File: config.mk
export PLATFORM = ihp-sg13g2
export DESIGN_NAME = wb_addr_dec_flat
export DESIGN_NICKNAME = d
export VERILOG_FILES = /design/src/rtl/wb_addr_dec_if.sv /design/src/rtl/wb_addr_dec.sv /design/src/flat_wrapper.sv
export SDC_FILE = /design/constraint.sdc
export NUM_CORES = 1
export LEC_CHECK = 0
export BUFFER_PORTS_ARGS = -buffer_cell sg13g2_buf_4
export CELL_PAD_IN_SITES_DETAIL_PLACEMENT = 0
export CELL_PAD_IN_SITES_GLOBAL_PLACEMENT = 1
export CORE_ASPECT_RATIO = 0.6
export CORE_MARGIN = 24
export CORE_UTILIZATION = 37
export DETAILED_ROUTE_END_ITERATION = 10
export PLACE_DENSITY = 0.91
export RECOVER_POWER = 100
export SYNTH_ARGS = -nofsm -noshare
export SYNTH_HDL_FRONTEND = slang
export SYNTH_SLANG_ARGS = --single-unit
File: constraint.sdc
create_clock -name clk_i -period 1.1 [get_ports clk_i]
set_input_delay 0.22 -clock clk_i [delete_from_list [all_inputs] [get_ports clk_i]]
set_output_delay 0.22 -clock clk_i [all_outputs]
set_load 0.02 [all_outputs]
File: src/rtl/wb_addr_dec_if.sv
// Wishbone decoder bus bundle: CPU-facing cycle/strobe/address/response plus per-slave fan-out.
// Latency: none; wires only.
// Backpressure: none here; the slave acknowledge is the only flow control.
// Ports: cyc_i, stb_i, adr_i, ack_o, err_o, dat_o (CPU side); slv_stb_o, slv_ack_i, slv_dat_i (slave side).
// Modport 'slave' is the decoder's view; modport 'master' is the view of whatever drives it.
interface wb_addr_dec_if #(
  parameter int SLAVES = 4,
  parameter int ADDR_W = 30
);
  logic                   cyc_i;
  logic                   stb_i;
  logic [ADDR_W-1:0]      adr_i;
  logic                   ack_o;
  logic                   err_o;
  logic [31:0]            dat_o;
  logic [SLAVES-1:0]      slv_stb_o;
  logic [SLAVES-1:0]      slv_ack_i;
  logic [SLAVES*32-1:0]   slv_dat_i;

  modport slave (
    input  cyc_i, stb_i, adr_i, slv_ack_i, slv_dat_i,
    output ack_o, err_o, dat_o, slv_stb_o
  );

  modport master (
    output cyc_i, stb_i, adr_i, slv_ack_i, slv_dat_i,
    input  ack_o, err_o, dat_o, slv_stb_o
  );
endinterface

File: src/rtl/wb_addr_dec.sv
// Wishbone address decoder: base/mask region match, registered slave strobe, ack, data and bus error.
// Latency: ack_o/err_o one cycle after the slave ack (two cycles after a request for zero-wait or unmapped).
// Backpressure: holds the selected strobe until the slave acks, the master drops cyc_i, or TIMEOUT expires.
// Ports: clk_i, rst_i (synchronous, active-high) and the 'bus' interface (slave modport) carrying
//        the CPU request/response signals and the per-slave strobe/ack/data lines.
module wb_addr_dec #(
  parameter int SLAVES  = 4,
  parameter int ADDR_W  = 30,
  parameter logic [SLAVES*ADDR_W-1:0] BASE =
    {30'h10000000, 30'h08000000, 30'h04000000, 30'h00000000},
  parameter logic [SLAVES*ADDR_W-1:0] MASK = {4{30'h3C000000}},
  parameter int TIMEOUT = 255
) (
  input logic          clk_i,
  input logic          rst_i,
  wb_addr_dec_if.slave bus
);

  localparam int IDX_W = (SLAVES > 1) ? $clog2(SLAVES) : 1;
  // A zero TIMEOUT still needs a legal one-bit counter even though it is never compared.
  localparam int CW    = (TIMEOUT > 0) ? $clog2(TIMEOUT + 1) : 1;
  localparam logic [CW-1:0] TO_LAST = (TIMEOUT > 0) ? CW'(TIMEOUT - 1) : '0;

  typedef enum logic [1:0] {
    IDLE   = 2'd0,
    ACTIVE = 2'd1,
    ERR    = 2'd2,
    RESP   = 2'd3
  } state_t;

  state_t             state_q, state_d;
  logic [IDX_W-1:0]   sel_q, sel_d;
  logic [CW-1:0]      cnt_q, cnt_d;
  logic               ack_q, ack_d;
  logic               err_q, err_d;
  logic [31:0]        dat_q, dat_d;
  logic [SLAVES-1:0]  stb_q, stb_d;

  logic               hit;
  logic [IDX_W-1:0]   hit_idx;
  logic [SLAVES-1:0]  hit_onehot;
  logic               sel_ack;
  logic [31:0]        sel_dat;

  // Scan from the top down so the lowest matching index is the one left standing.
  always_comb begin
    hit     = 1'b0;
    hit_idx = '0;
    for (int i = SLAVES - 1; i >= 0; i--) begin
      if ((bus.adr_i & MASK[i*ADDR_W +: ADDR_W]) == BASE[i*ADDR_W +: ADDR_W]) begin
        hit     = 1'b1;
        hit_idx = IDX_W'(i);
      end
    end
  end

  always_comb begin
    hit_onehot = '0;
    sel_ack    = 1'b0;
    sel_dat    = '0;
    for (int i = 0; i < SLAVES; i++) begin
      hit_onehot[i] = (hit_idx == IDX_W'(i));
      if (sel_q == IDX_W'(i)) begin
        sel_ack = bus.slv_ack_i[i];
        sel_dat = bus.slv_dat_i[i*32 +: 32];
      end
    end
  end

  always_comb begin
    state_d = state_q;
    sel_d   = sel_q;
    cnt_d   = cnt_q;
    ack_d   = 1'b0;
    err_d   = 1'b0;
    dat_d   = dat_q;
    stb_d   = stb_q;

    case (state_q)
      IDLE: begin
        stb_d = '0;
        if (bus.cyc_i && bus.stb_i) begin
          if (hit) begin
            sel_d   = hit_idx;
            cnt_d   = '0;
            stb_d   = hit_onehot;
            state_d = ACTIVE;
          end else begin
            state_d = ERR;
          end
        end
      end

      ACTIVE: begin
        if (cnt_q != {CW{1'b1}}) begin
          cnt_d = cnt_q + 1'b1;
        end
        // An abandoned cycle gets no response even if the slave answers on the same edge.
        if (!bus.cyc_i) begin
          stb_d   = '0;
          state_d = IDLE;
        end else if (sel_ack) begin
          dat_d   = sel_dat;
          ack_d   = 1'b1;
          stb_d   = '0;
          state_d = RESP;
        end else if ((TIMEOUT != 0) && (cnt_q == TO_LAST)) begin
          err_d   = 1'b1;
          stb_d   = '0;
          state_d = RESP;
        end
      end

      ERR: begin
        err_d   = 1'b1;
        state_d = RESP;
      end

      RESP: begin
        state_d = IDLE;
      end

      default: begin
        stb_d   = '0;
        state_d = IDLE;
      end
    endcase
  end

  always_ff @(posedge clk_i) begin
    if (rst_i) begin
      state_q <= IDLE;
      sel_q   <= '0;
      cnt_q   <= '0;
      ack_q   <= 1'b0;
      err_q   <= 1'b0;
      dat_q   <= '0;
      stb_q   <= '0;
    end else begin
      state_q <= state_d;
      sel_q   <= sel_d;
      cnt_q   <= cnt_d;
      ack_q   <= ack_d;
      err_q   <= err_d;
      dat_q   <= dat_d;
      stb_q   <= stb_d;
    end
  end

  assign bus.ack_o     = ack_q;
  assign bus.err_o     = err_q;
  assign bus.dat_o     = dat_q;
  assign bus.slv_stb_o = stb_q;

endmodule

File: src/flat_wrapper.sv
// flat-port wrapper written by rule: the top's interface ports become plain ports
module wb_addr_dec_flat 
#(
  parameter int SLAVES  = 4,
  parameter int ADDR_W  = 30,
  parameter logic [SLAVES*ADDR_W-1:0] BASE =
    {30'h10000000, 30'h08000000, 30'h04000000, 30'h00000000},
  parameter logic [SLAVES*ADDR_W-1:0] MASK = {4{30'h3C000000}},
  parameter int TIMEOUT = 255
)
  (clk_i, rst_i, bus_cyc_i, bus_stb_i, bus_adr_i, bus_slv_ack_i, bus_slv_dat_i, bus_ack_o, bus_err_o, bus_dat_o, bus_slv_stb_o);
  wb_addr_dec_if #(.SLAVES(SLAVES), .ADDR_W(ADDR_W)) bus_i ();
  input logic clk_i;
  input logic rst_i;
  input wire logic [$bits(bus_i.cyc_i)-1:0] bus_cyc_i;
  input wire logic [$bits(bus_i.stb_i)-1:0] bus_stb_i;
  input wire logic [$bits(bus_i.adr_i)-1:0] bus_adr_i;
  input wire logic [$bits(bus_i.slv_ack_i)-1:0] bus_slv_ack_i;
  input wire logic [$bits(bus_i.slv_dat_i)-1:0] bus_slv_dat_i;
  output wire logic [$bits(bus_i.ack_o)-1:0] bus_ack_o;
  output wire logic [$bits(bus_i.err_o)-1:0] bus_err_o;
  output wire logic [$bits(bus_i.dat_o)-1:0] bus_dat_o;
  output wire logic [$bits(bus_i.slv_stb_o)-1:0] bus_slv_stb_o;
  assign bus_i.cyc_i = bus_cyc_i;
  assign bus_i.stb_i = bus_stb_i;
  assign bus_i.adr_i = bus_adr_i;
  assign bus_i.slv_ack_i = bus_slv_ack_i;
  assign bus_i.slv_dat_i = bus_slv_dat_i;
  assign bus_ack_o = bus_i.ack_o;
  assign bus_err_o = bus_i.err_o;
  assign bus_dat_o = bus_i.dat_o;
  assign bus_slv_stb_o = bus_i.slv_stb_o;
  wb_addr_dec #(.SLAVES(SLAVES), .ADDR_W(ADDR_W), .BASE(BASE), .MASK(MASK), .TIMEOUT(TIMEOUT)) u_core (.clk_i(clk_i), .rst_i(rst_i), .bus(bus_i));
endmodule
# After elaboration in Yosys (flattened, before gate mapping)
# Cells that the tools add are included.
word_totals:
  register_bits: 50
  in_bits: 166
  word_cells: 77
classes:
  add_sub_neg: 1
  n_eq_ne: 18
  muxes: 37
  bitwise: 2
  n_reduce_logical: 12
ops:
  columns: ["op", "count"]
  rows:
  - ["$mux 32", 4]
  - ["$logic_not 30->1", 1]
  - ["$mux 8", 3]
  - ["$mux 4", 5]
  - ["$mux 2", 9]
  - ["$pmux 8 s2", 1]
  - ["$eq 2x2->1 const B", 6]
  - ["$mux 1", 12]
  - ["$add 8x1->8 const B", 1]
  - ["$eq 8x8->1 const B", 1]
  - ["$ne 8x8->1 const B", 1]
  - ["$pmux 2 s4", 1]
  - ["$pmux 4 s2", 1]
  - ["$eq 2x1->1 const B", 3]
  - ["$logic_not 2->1", 3]
  - ["$ne 2x1->1 const B", 3]
  - ["$reduce_and 3->1", 2]
  - ["$eq 4x1->1 const B", 1]
  - ["$eq 4x2->1 const B", 1]
  - ["$eq 4x3->1 const B", 1]
  - ["$ne 4x2->1 const B", 1]
  - ["$reduce_and 2->1", 2]
  - ["$reduce_and 4->1", 1]
  - ["$reduce_or 3->1", 1]
  - ["4 further kinds", 5]

# Logic depth before layout (Yosys ltp)
# Gate-level depths: netlist of run 1.
depth:
  word_depth: 9
  mapped_depth: 7
  depth_no_buf: 4

# Least setup slack after synthesis of run 1
# Ideal clock, no wire load.
synth_timing:
  path_kind: "register -> register"
  from: "register u_core.sel_q[0]"
  to: "register u_core.dat_q[10] (netlist: u_core.bus.dat_o[10])"
  setup_time_ns: 0.128
  arrival_ns: 0.879
  t_required_ns: 0.972
  setup_slack_ns: 0.093
  path_stages_with_launch: 8
  cell_sequence: "dfrbpq_1 buf_8 mux4_1 nand3_1 buf_4 buf_8 nand2_1 a21oi_2"
synth_via:
  elab_chain_len: 6
  elab_cells_between_ends: 13
  cone_classes: "eq/ne (3); mux (8); reduce/logical (2)"
synth_rtl:
  columns: ["element", "line_no", "rtl"]
  rows:
  - ["start: declaration", "wb_addr_dec.sv:32", "logic [IDX_W-1:0] sel_q, sel_d;"]
  - ["start signal: assignment", "wb_addr_dec.sv:141", "sel_q <= sel_d;"]
  - ["$logic_not 2->1", "wb_addr_dec.sv:63", "if (sel_q == IDX_W'(i)) begin"]
  - ["$mux 1 (4 in series)", "wb_addr_dec.sv:63", null]
  - ["$reduce_and 3->1 (no source line)", null, null]
  - ["end signal: assignment", "wb_addr_dec.sv:145", "dat_q <= dat_d;"]
  - ["end: declaration", "wb_addr_dec.sv:36", "logic [31:0] dat_q, dat_d;"]
# Several ways; a longest one is shown, not always the timed one.
# A chain may end at the register's enable or synchronous reset.

# Final worst setup path of run 1
layout_timing:
  from: "register u_core.sel_q[0]"
  to: "register u_core.dat_q[12] (netlist: u_core.bus.dat_o[12])"
# The elaborated chain is that of the path after synthesis.

==> results by group, run 1 <==
Pwr
  • PwrDens: 458 nW/µm²
  • Int Power: 3.54 mW
  • Gate power share: 0.158
  • Peak supply drop: 8.51 mV
  • Sequential share of power: 0.587
  • Switching pwr: 0.757 mW
  • Clock Power Share: 0.255
  • Sw Ratio: 0.176
  • P_leak: 477 nW

GRT
  • Number of global-route vias before repair: 3580
  • Initial antenna violation count: 0
  • Pin count of the biggest net entering global routing: 9
  • Gr ovfl total: 0
  • Global Route Usage Sum: 0.0756
  • First-pass GRT wire length: 26600 µm

Timing
  • Hold Vio Cnt, Final: 0
  • Final setup margin: 0.0387 ns
  • Final setup fails: 0
  • Setup Skew: 0.00462 ns
  • Minimum clock period: 1.06 ns
  • Max-fanout violation count: 0
  • Peak Freq: 942 MHz
  • Tcrit/Tclk final: 0.965
  • Max Slew Vio Count: 0
  • Measured slew at the worst slew-check pin: 0.236 ns
  • RSZ-0062 raised after global routing: yes
  • Rel. slew slack: 0.906

Floorplan
  • I/O pins: 204
  • Core region area: 15800 µm²
  • Die height: 149 µm
  • Rows: 25
  • Starting Density: 0.394
  • Tapcells: 0
  • Die W: 216 µm
  • Die ar.: 32000 µm²

Placement
  • Placed cell area: 9410 µm²
  • Number of port buffers: 177
  • DP Wirelength: 16100 µm
  • DP Worst Slack: -0.0171 ns
  • Final Wtd Congestion: 0.607

CTS
  • TritonCTS clock tree: done
  • CTS buffer count: 9
  • Clock Latency Late Sink: 0.18 ns
  • # hold bufs at CTS: 0
  • Clk buf depth: 2
  • Root buf cell: buf_8
  • Worst-path clk slew: 0.03 ns
  • CTS H-tree lvls: 3
  • Clock Sink Count: 50

Worst hold path
  • Hold Path Stages: 3
  • Worst min-delay path class: in2reg
  • WHS Endpoint: u_core.state_q[0]
  • Min-delay src: bus_stb_i

Logic synthesis
  • Synthesized cell area: 6230 µm²
  • Xor/xnor cell area share of the yosys netlist: 0
  • Mean Syn Cell Area: 19.9 µm²
  • Synthesized instance count: 314
  • Post-synthesis mux area share: 0.210
  • Sequential share of the synthesized area: 0.393
  • Synth unique cells: 34
  • FF+latch count, synth: 50
  • Largest family of logic cells by synthesized area: multiplexers
  • Compound-Gate Fraction of Synth Area: 0.133
  • Yosys warns: 1
  • Simple-Gate Fraction of Synth Area: 0.190
  • Dominant synthesized flop cell: dfrbpq_1

Drt
  • Vias per inst: 5.42
  • Post-route ant nets: 0
  • Routed wl Metal3: 9760 µm
  • WL Metal2: 8420 µm
  • Drt pass-1 iters: 4
  • Vias: 3206
  • Wire per inst: 31.0 µm
  • Total wire length: 18300 µm
  • Initial DRC Count: 224
  • Post-route DRC: 0
  • Metal4 WL post-DR: 152 µm

Critical path
  • Crit Path Category: reg2reg
  • Crit path from: u_core.sel_q[0]
  • CP arrival: 1.11 ns
  • Reg-to-Reg End: u_core.bus.dat_o[12]
  • Crit-path max FO: 8
  • Crit end category: register
  • R2R setup slack: 0.04 ns
  • CP startpoint kind: register
  • R2R cell count: 6
  • Reg2reg start: u_core.sel_q[0]
  • Data required, critical path: 1.15 ns

Layout
  • Layout Nets: 754
  • Layout cell share with drive strength beyond 1: 0.402
  • Layout area overhead: 50.6%
  • FILL cells: 841
  • # diodes: 0
  • Commonest non-fill, non-tap cell in the layout: buf_4
  • Post-Route Utilization: 0.593
  • Design area: 9390 µm²
  • Most frequent cells in the layout: buf_4, buf_1, tiehi

Status
  • Run status: completed

Flow run
  • Max-cap violation count: 0
## power by group through the flow
stage                     Combinational [mW]  Clock [mW]  Sequential (mW)
after floorplan                        0.287           0             2.56
after global placement                 0.673           0             2.55
after detailed placement               0.688           0             2.55
after CTS                              0.691        1.13             2.52
after global routing                   0.728        1.20             2.52
final                                  0.677        1.10             2.52
## cell families after synthesis
group           Yosys count
simple gates            128
mux                      36
buf+inv                  32
other cells               1
compound gates           67
flops                    50
## worst max-delay path, cell delays in order (launching register included)
cell,delay [ns]
dfrbpq_2,0.19
mux4_1,0.22
and3_1,0.16
buf_8,0.11
buf_2,0.12
nand2_2,0.06
a21oi_2,0.06
## final cells by class
type,count,area (µm²),area share
timing repair buffer,239,2980,0.317
clock inverter,6,32.7,0.00348
tie,50,363,0.0386
multi-input combinational,231,3310,0.353
sequential,50,2450,0.261
clock buffer,9,212,0.0226
inverter,7,38.1,0.00406
## through the flow
stage | hold WS [ns] | std cells | power [mW] | TNS, ns
2_1_floorplan | 0.320 | 363 | 2.84 | 0
3_3_place_gp | 0.291 | 574 | 3.22 | 0
3_5_place_dp | 0.293 | 574 | 3.24 | -0.0826
4_1_cts | 0.260 | 589 | 4.34 | 0
5_1_grt | 0.259 | 592 | 4.45 | -0.0201
6_report | 0.279 | 592 | 4.30 | 0
## Yosys cell counts, drive strengths merged, types with 5 or more instances
master  instances  area, µm²
inv             7       38.1
buf            25        410
o21ai           9       81.6
nand2          75        657
a22oi           5       54.2
nor3            6       61.7
nand3           8       72.6
a21o            8        102
nor2            8       58.1
nor2b           5       49.0
dfrbpq         50       2450
a21oi          41        535
mux4           33       1260
## registers in the layout, summed over array words and instances (netlist names)
name,flops
u_core.bus.ack_o,1
u_core.bus.slv_stb_o,4
u_core.bus.dat_o,32
u_core.state_q,2
u_core.sel_q,2
u_core.cnt_q,8
u_core.bus.err_o,1
## worst max path at each step
| stage | end | slack (ns) |
|---|---|---|
| after floorplan | u_core.bus.dat_o[10] | 0.09 |
| after global placement | u_core.bus.dat_o[24] | 0.001 |
| after detailed placement | u_core.bus.dat_o[20] | -0.02 |
| after CTS | u_core.bus.dat_o[20] | 0.0008 |
| after global routing | u_core.bus.dat_o[4] | -0.007 |
| final | u_core.bus.dat_o[12] | 0.04 |
## metal layers
metal | part of all wire | global-route usage | vias up
Metal1 | - | - | 1723
Metal2 | 0.46 | 0.162 | 1447
Metal3 | 0.53 | 0.142 | 36
Metal4 | 0.0083 | 0 | 0
Metal5 | 0 | 0 | -
## timing repair
action / CTS / global route
endpoints found under the setup margin: 0 / 35
resized for setup: 0 / 8
setup buffers: 0 / 3
hold endpoints to repair: 0 / 0
Note: power is estimated with default switching activity, not from simulation.
==> run 2, diff against run 1 <==
Settings changed: ABC_AREA set to 1, CAP_MARGIN set to 25, CORE_UTILIZATION 37 to 33, CTS_BUF_LIST set to sg13g2_buf_2 sg13g2_buf_4 sg13g2_buf_8.
==> run 2 against run 1 <==
- utilization down 0.29 points
- hold slack worse by 0.066 ns
- combinational power up 4.3%
- wire length up 3.7%
- critical path type unchanged
- largest cell class is now buffers
- highest routed layer is now Metal5
==> results by group, run 2 <==
Timing
  • RSZ-0062 raised after global routing: yes (unchanged)
  • Setup Skew: 0.00343 ns (was 0.00462 ns)
  • Rel. slew slack: 0.923 (was 0.906)
  • Hold Vio Cnt, Final: 0 (unchanged)
  • Measured slew at the worst slew-check pin: 0.193 ns (was 0.236 ns)
  • TNS Setup: 0 ns (unchanged)
  • Max-fanout violation count: 0 (unchanged)
  • Tcrit/Tclk final: 0.998 (was 0.965)
  • Max Slew Vio Count: 0 (unchanged)
  • Final setup fails: 0 (unchanged)
  • Final setup margin: 0.00181 ns (was 0.0387 ns)
  • Peak Freq: 911 MHz (was 942 MHz)
  • Hold_ws: 0.213 ns (was 0.279 ns)
  • Minimum clock period: 1.10 ns (was 1.06 ns)

Floorplan
  • Starting Density: 0.345 (was 0.394)
  • Tapcells: 0 (unchanged)
  • Rows: 25 (unchanged)
  • Die ar.: 31200 µm² (was 32000 µm²)
  • Die height: 147 µm (was 149 µm)
  • Core region area: 15500 µm² (was 15800 µm²)
  • I/O pins: 204 (unchanged)
  • Die W: 212 µm (was 216 µm)

Drt
  • Initial DRC Count: 177 (was 224)
  • Wire per inst: 28.4 µm (was 31.0 µm)
  • Vias: 3645 (was 3206)
  • Metal4 WL post-DR: 167 µm (was 152 µm)
  • Total wire length: 19000 µm (was 18300 µm)
  • Drt pass-1 iters: 4 (unchanged)
  • Vias per inst: 5.45 (was 5.42)
  • Post-route DRC: 0 (unchanged)
  • Routed wl Metal3: 9730 µm (was 9760 µm)
  • WL Metal2: 9100 µm (was 8420 µm)
  • Post-route ant nets: 0 (unchanged)

Critical path
  • CP most frequent cell: nand3_1
  • CP max stage cell: dfrbpq_2 (was mux4_1)
  • R2R cell count: 10 (was 6)
  • CP startpoint kind: register (unchanged)
  • Reg-to-Reg End: u_core.bus.slv_stb_o[1] (was u_core.bus.dat_o[12])
  • Largest stage delay, worst path: 0.23 ns (was 0.22 ns)
  • WP buf/inv: 4 (was 2)
  • Crit-path max FO: 8 (unchanged)
  • Crit path max-delay family: simple AND/OR/NAND/NOR gates (was buffers and inverters)
  • Data required, critical path: 1.16 ns (was 1.15 ns)
  • R2R setup slack: 0.002 ns (was 0.04 ns)
  • CP arrival: 1.16 ns (was 1.11 ns)
  • Crit end category: register (unchanged)
  • Reg2reg start: u_core.sel_q[0] (unchanged)
  • Crit Path Category: reg2reg (unchanged)
  • Crit-path cells: inv_4, nand3_1, nand2_1, nor2_2, buf_2, nand3_1, buf_4, buf_1, a21oi_1, nor2_1 (was mux4_1, and3_1, buf_8, buf_2, nand2_2, a21oi_2)

Logic synthesis
  • FF+latch count, synth: 50 (unchanged)
  • Synth area leaders: dfrbpq_1, a22oi_1, a21oi_1 (was dfrbpq_1, mux4_1, a21oi_2)
  • Most frequent cells after synthesis: a22oi_1, dfrbpq_1, a21oi_1 (was dfrbpq_1, nand2_1, mux4_1)
  • Yosys warns: 1 (unchanged)
  • Synth unique cells: 22 (was 34)
  • Area leader, netlist: dfrbpq_1 (unchanged)
  • Top-area cell type share of the netlist area: 0.458 (was 0.393)
  • Sequential share of the synthesized area: 0.458 (was 0.393)
  • Count leader, synth: a22oi_1 (was dfrbpq_1)
  • Synthesized cell area: 5350 µm² (was 6230 µm²)
  • Dominant synthesized flop cell: dfrbpq_1 (unchanged)
  • Synthesized instance count: 374 (was 314)
  • Mean Syn Cell Area: 14.3 µm² (was 19.9 µm²)

GRT
  • Number of global-route vias before repair: 3790 (was 3580)
  • First-pass GRT wire length: 27300 µm (was 26600 µm)
  • Initial antenna violation count: 0 (unchanged)
  • Global Route Usage Sum: 0.0787 (was 0.0756)
  • Pin count of the biggest net entering global routing: 9 (unchanged)
  • Gr ovfl total: 0 (unchanged)

Layout
  • Final cell count without fillers: 669 (was 592)
  • Layout cell share with drive strength beyond 1: 0.300 (was 0.402)
  • FILL cells: 842 (was 841)
  • Max FFs per register: 32 (unchanged)
  • Reg area: 2450 µm² (unchanged)
  • Layout area overhead: 71.0% (was 50.6%)
  • Area of the multi-input gates: 2560 µm² (was 3310 µm²)
  • Commonest non-fill, non-tap cell in the layout: buf_4 (unchanged)
  • Most frequent cells in the layout: buf_4, buf_1, a22oi_1 (was buf_4, buf_1, tiehi)
  • Layout Nets: 831 (was 754)
  • # diodes: 0 (unchanged)
  • Post-Route Utilization: 0.590 (was 0.593)

Pwr
  • P_leak: 478 nW (was 477 nW)
  • PwrDens: 477 nW/µm² (was 458 nW/µm²)
  • Peak supply drop: 6.16 mV (was 8.51 mV)

CTS
  • Clk buf depth: 2 (unchanged)
  • CTS H-tree lvls: 3 (unchanged)
  • Clock Sink Count: 50 (unchanged)
  • CTS buffer count: 9 (unchanged)
  • Worst-path clk slew: 0.03 ns (about the same)
  • Root buf cell: buf_8 (unchanged)
  • # hold bufs at CTS: 0 (unchanged)
  • TritonCTS clock tree: done (unchanged)
  • Clock Latency Late Sink: 0.18 ns (about the same)

Placement
  • Number of port buffers: 177 (unchanged)
  • DP Wirelength: 16200 µm (was 16100 µm)
  • Placed cell count: 638 (was 574)
  • Final Wtd Congestion: 0.643 (was 0.607)
  • DP Worst Slack: -0.0650 ns (was -0.0171 ns)

Status
  • Run status: completed (unchanged)

Worst hold path
  • Min-delay src: rst_i (was bus_stb_i)
  • Worst min-delay path class: in2reg (unchanged)
  • WHS Endpoint: u_core.state_q[0] (unchanged)
  • Hold Path Stages: 2 (was 3)

Flow run
  • Max-cap violation count: 0 (unchanged)
[run 2: cell count changes after synthesis, moves of 7 or more]
cell / previous run / this run
a22oi_1: 5 / 64
nand3_1: 8 / 15
buf_1: 10 / 17
a21oi_1: 11 / 49
nand2_2: 31 / 2
inv_1: 7 / 21
and2_1: 4 / 33
o21ai_1: 9 / 33
a21oi_2: 30 / 0
a21o_1: 8 / 0
nor2_1: 8 / 19
mux4_1: 33 / 0
[run 2: logic make-up (layout without fill, tap and decap cells)]
logic type	Yosys count	in the layout	share of synthesized area
buffers and inverters	47	293	0.0685
and+or+nand+nor	130	130	0.204
other	1	50	0.00136
AOI/OAI and AO/OA	146	146	0.269
DFF	50	50	0.458
[run 2: worst reg2reg max path, stage delays in order, from the launching register on]
cell and delay, ns:
dfrbpq_2 0.23, inv_4 0.04, nand3_1 0.04, nand2_1 0.06, nor2_2 0.08, buf_2 0.09, nand3_1 0.13, buf_4 0.13
buf_1 0.07, a21oi_1 0.07, nor2_1 0.05
[run 2: stage by stage]
step / power [mW] / instance area [µm²]
detailed placement: 3.27 / 8720
floorplan: 2.84 / 5710
global placement: 3.25 / 8720
global route: 4.54 / 9160
CTS: 4.38 / 9000
finish: 4.37 / 9160
[run 2: per-layer routing]
layer | GRT usage | share of wire | up-vias
Metal5 | 0 | 0.00058 | -
Metal4 | 0 | 0.0088 | 2
Metal3 | 0.148 | 0.51 | 51
Metal2 | 0.169 | 0.48 | 1689
Metal1 | - | - | 1903
[run 2: layout make-up]
type                    instances  share of cell area
clock buffers                   9              0.0232
clock inverters                 6             0.00357
inverters                      22              0.0141
multi-input cells             276               0.279
flip-flops and latches         50               0.268
tie cells                      50              0.0396
repair buffers                256               0.372
[run 2: worst max-delay path by stage]
stage,start,end,slack (ns),depth (start not counted)
3_3_place_gp,bus_slv_ack_i[3],u_core.bus.dat_o[17],-0.04,9
5_1_grt,u_core.sel_q[1],u_core.bus.slv_stb_o[3],-0.07,10
4_1_cts,u_core.sel_q[1],u_core.bus.dat_o[27],0.0005,7
6_report,u_core.sel_q[0],u_core.bus.slv_stb_o[1],0.002,10
2_1_floorplan,u_core.sel_q[0],u_core.bus.dat_o[10],0.15,9
3_5_place_dp,bus_slv_ack_i[3],u_core.bus.dat_o[17],-0.07,9
[run 2: what timing repair did]
item	4_1_cts	5_1_grt
pin swaps	2	15
setup endpoints to repair	27	40
setup buffers	2	14
cloned	0	0
resized for setup	5	35
[run 2: power by group]
part,total [mW],internal [mW],switching [mW]
combinational,0.706,0.416,0.290
sequential,2.56,2.54,0.0217
clock,1.10,0.619,0.482
total,4.37,3.57,0.794
==> run 3, diff against run 2 <==
Settings changed: GPL_TIMING_DRIVEN set to 0.
==> run 3 against run 2 <==
- the flow now finishes with violations (setup timing)
- sequential power hardly changed
- flip-flop and latch count stayed put
- via count up 2.8%
- maximum frequency fell by 3.2%
- design area grew 2.6%
- final cell count rose by 0.15%
- die area did not move
- register-to-register slack worse by 0.04 ns
- clock skew fell by 0.0013 ns
- first-iteration DRC count rose by 29%
- wire length up 12%
- critical endpoint is now u_core.bus.dat_o[1]
- largest power group unchanged
- highest routed layer is now Metal4
==> results by group, run 3 (synthesis gave the netlist of run 2 again) <==
GRT
  • Initial antenna violation count: 0 (unchanged)
  • Global Route Usage Sum: 0.0867 (was 0.0787)
  • Number of global-route vias before repair: 3885 (was 3790)
  • Gr ovfl total: 0 (unchanged)
  • Pin count of the biggest net entering global routing: 9 (unchanged)
  • First-pass GRT wire length: 29700 µm (was 27300 µm)

Layout
  • Final cell count without fillers: 670 (was 669)
  • Post-Route Utilization: 0.605 (was 0.590)
  • Layout cell share with drive strength beyond 1: 0.355 (was 0.300)
  • # diodes: 0 (unchanged)
  • Layout area overhead: 75.4% (was 71.0%)
  • Most frequent cells in the layout: buf_4, buf_1, a22oi_1 (unchanged)
  • Max FFs per register: 32 (unchanged)
  • Commonest non-fill, non-tap cell in the layout: buf_4 (unchanged)
  • Layout Nets: 832 (was 831)
  • Design area: 9390 µm² (was 9160 µm²)

Timing
  • Hold_ws: 0.227 ns (was 0.213 ns)
  • Setup Skew: 0.00213 ns (was 0.00343 ns)
  • Max-fanout violation count: 0 (unchanged)
  • RSZ-0062 raised after global routing: yes (unchanged)
  • Rel. slew slack: 0.922 (was 0.923)
  • Final setup fails: 9 (was 0)
  • Max Slew Vio Count: 0 (unchanged)
  • Peak Freq: 881 MHz (was 911 MHz)
  • Final setup margin: -0.0349 ns (was 0.00181 ns)
  • Measured slew at the worst slew-check pin: 0.196 ns (was 0.193 ns)
  • Tcrit/Tclk final: 1.03 (was 0.998)
  • Hold Vio Cnt, Final: 0 (unchanged)
  • Minimum clock period: 1.13 ns (was 1.10 ns)

Critical path
  • Data required, critical path: 1.16 ns (about the same)
  • CP arrival: 1.19 ns (was 1.16 ns)
  • CP startpoint kind: register (unchanged)
  • Crit-path max FO: 7 (was 8)
  • Crit Path Category: reg2reg (unchanged)
  • Crit end category: register (unchanged)
  • R2R setup slack: -0.03 ns (was 0.002 ns)

Placement
  • Placed cell area: 8450 µm² (was 8720 µm²)
  • DP Wirelength: 17500 µm (was 16200 µm)
  • Final Wtd Congestion: 0.640 (was 0.643)
  • Placed cell count: 625 (was 638)
  • Number of port buffers: 176 (was 177)

Floorplan
  • Tapcells: 0 (unchanged)
  • I/O pins: 204 (unchanged)
  • Die ar.: 31200 µm² (unchanged)
  • Die W: 212 µm (unchanged)
  • Starting Density: 0.345 (unchanged)
  • Core region area: 15500 µm² (unchanged)
  • Die height: 147 µm (unchanged)
  • Rows: 25 (unchanged)

CTS
  • CTS buffer count: 9 (unchanged)
  • Clock Sink Count: 50 (unchanged)
  • Root buf cell: buf_8 (unchanged)
  • TritonCTS clock tree: done (unchanged)
  • Clock Latency Late Sink: 0.18 ns (about the same)
  • Worst-path clk slew: 0.03 ns (about the same)
  • CTS H-tree lvls: 3 (unchanged)
  • Clk buf depth: 2 (unchanged)

Drt
  • Post-route ant nets: 0 (unchanged)
  • Drt pass-1 iters: 4 (unchanged)
  • Total wire length: 21200 µm (was 19000 µm)
  • Initial DRC Count: 229 (was 177)
  • Wire per inst: 31.6 µm (was 28.4 µm)
  • Vias: 3746 (was 3645)
  • Vias per inst: 5.59 (was 5.45)
  • Post-route DRC: 0 (unchanged)

Pwr
  • PwrDens: 469 nW/µm² (was 477 nW/µm²)
  • Peak supply drop: 8.35 mV (was 6.16 mV)
  • P_leak: 471 nW (was 478 nW)
  • Power Total: 4.41 mW (was 4.37 mW)

Flow run
  • Max-cap violation count: 0 (unchanged)

Status
  • Failing checks: setup timing
  • Run status: finished, violations left (was completed)

Worst hold path
  • Worst min-delay path class: in2reg (unchanged)
==> run 3: what timing repair did <==
item	CTS	global route
pin swaps	6	19
gates resized for setup	75	56
setup buffers	11	21
setup endpoints to repair	44	48
hold buffers	0	0
==> run 3: final cells by class <==
class	count	area (µm²)
Buffer	25	386
Clock inverter	6	32.7
Fill cell	820	6120
Inverter	22	136
Sequential cell	50	2460
Timing Repair Buffer	232	3160
Clock buffer	9	212
Tie cell	50	363
Multi-Input combinational cell	276	2650
==> run 3: final timing paths <==
check	cells past startpoint	endpoint	startpoint
worst min-delay path	3	u_core.bus.ack_o	bus_cyc_i
worst max-delay path	11	u_core.bus.dat_o[1]	u_core.sel_q[1]
worst max register to register	11	u_core.bus.dat_o[1]	u_core.sel_q[1]
worst min register to register	2	u_core.bus.slv_stb_o[3]	u_core.bus.slv_stb_o[3]
==> run 3: routing by layer <==
| metal | vias up | track usage | wire (µm) |
|---|---|---|---|
| Metal5 | - | 0 | 0 |
| Metal4 | 0 | 0.000990 | 597 |
| Metal3 | 91 | 0.156 | 10600 |
| Metal2 | 1742 | 0.193 | 9980 |
| Metal1 | 1913 | - | - |
==> run 3: power by group <==
group          switching [mW]  internal (mW)  total (mW)
Clock                   0.472          0.619        1.09
Sequential             0.0231           2.54        2.56
Combinational           0.321          0.430       0.751
==> run 3: metrics by stage <==
stage,setup WS (ns),setup TNS [ns]
3_5_place_dp,-0.585,-17.79
5_1_grt,-0.144,-3.34
6_report,-0.0349,-0.130
2_1_floorplan,0.154,0
3_3_place_gp,-0.247,-6.49
4_1_cts,-0.0309,-0.394
==> run 3: critical path, stage by stage, from the launching register on <==
cell,delay [ns]
dfrbpq_2,0.23
inv_2,0.05
nand3_1,0.04
nand2_1,0.07
nor2_2,0.09
nor2_2,0.05
buf_8,0.08
buf_16,0.08
buf_1,0.08
buf_8,0.08
o21ai_1,0.11
a21oi_2,0.04
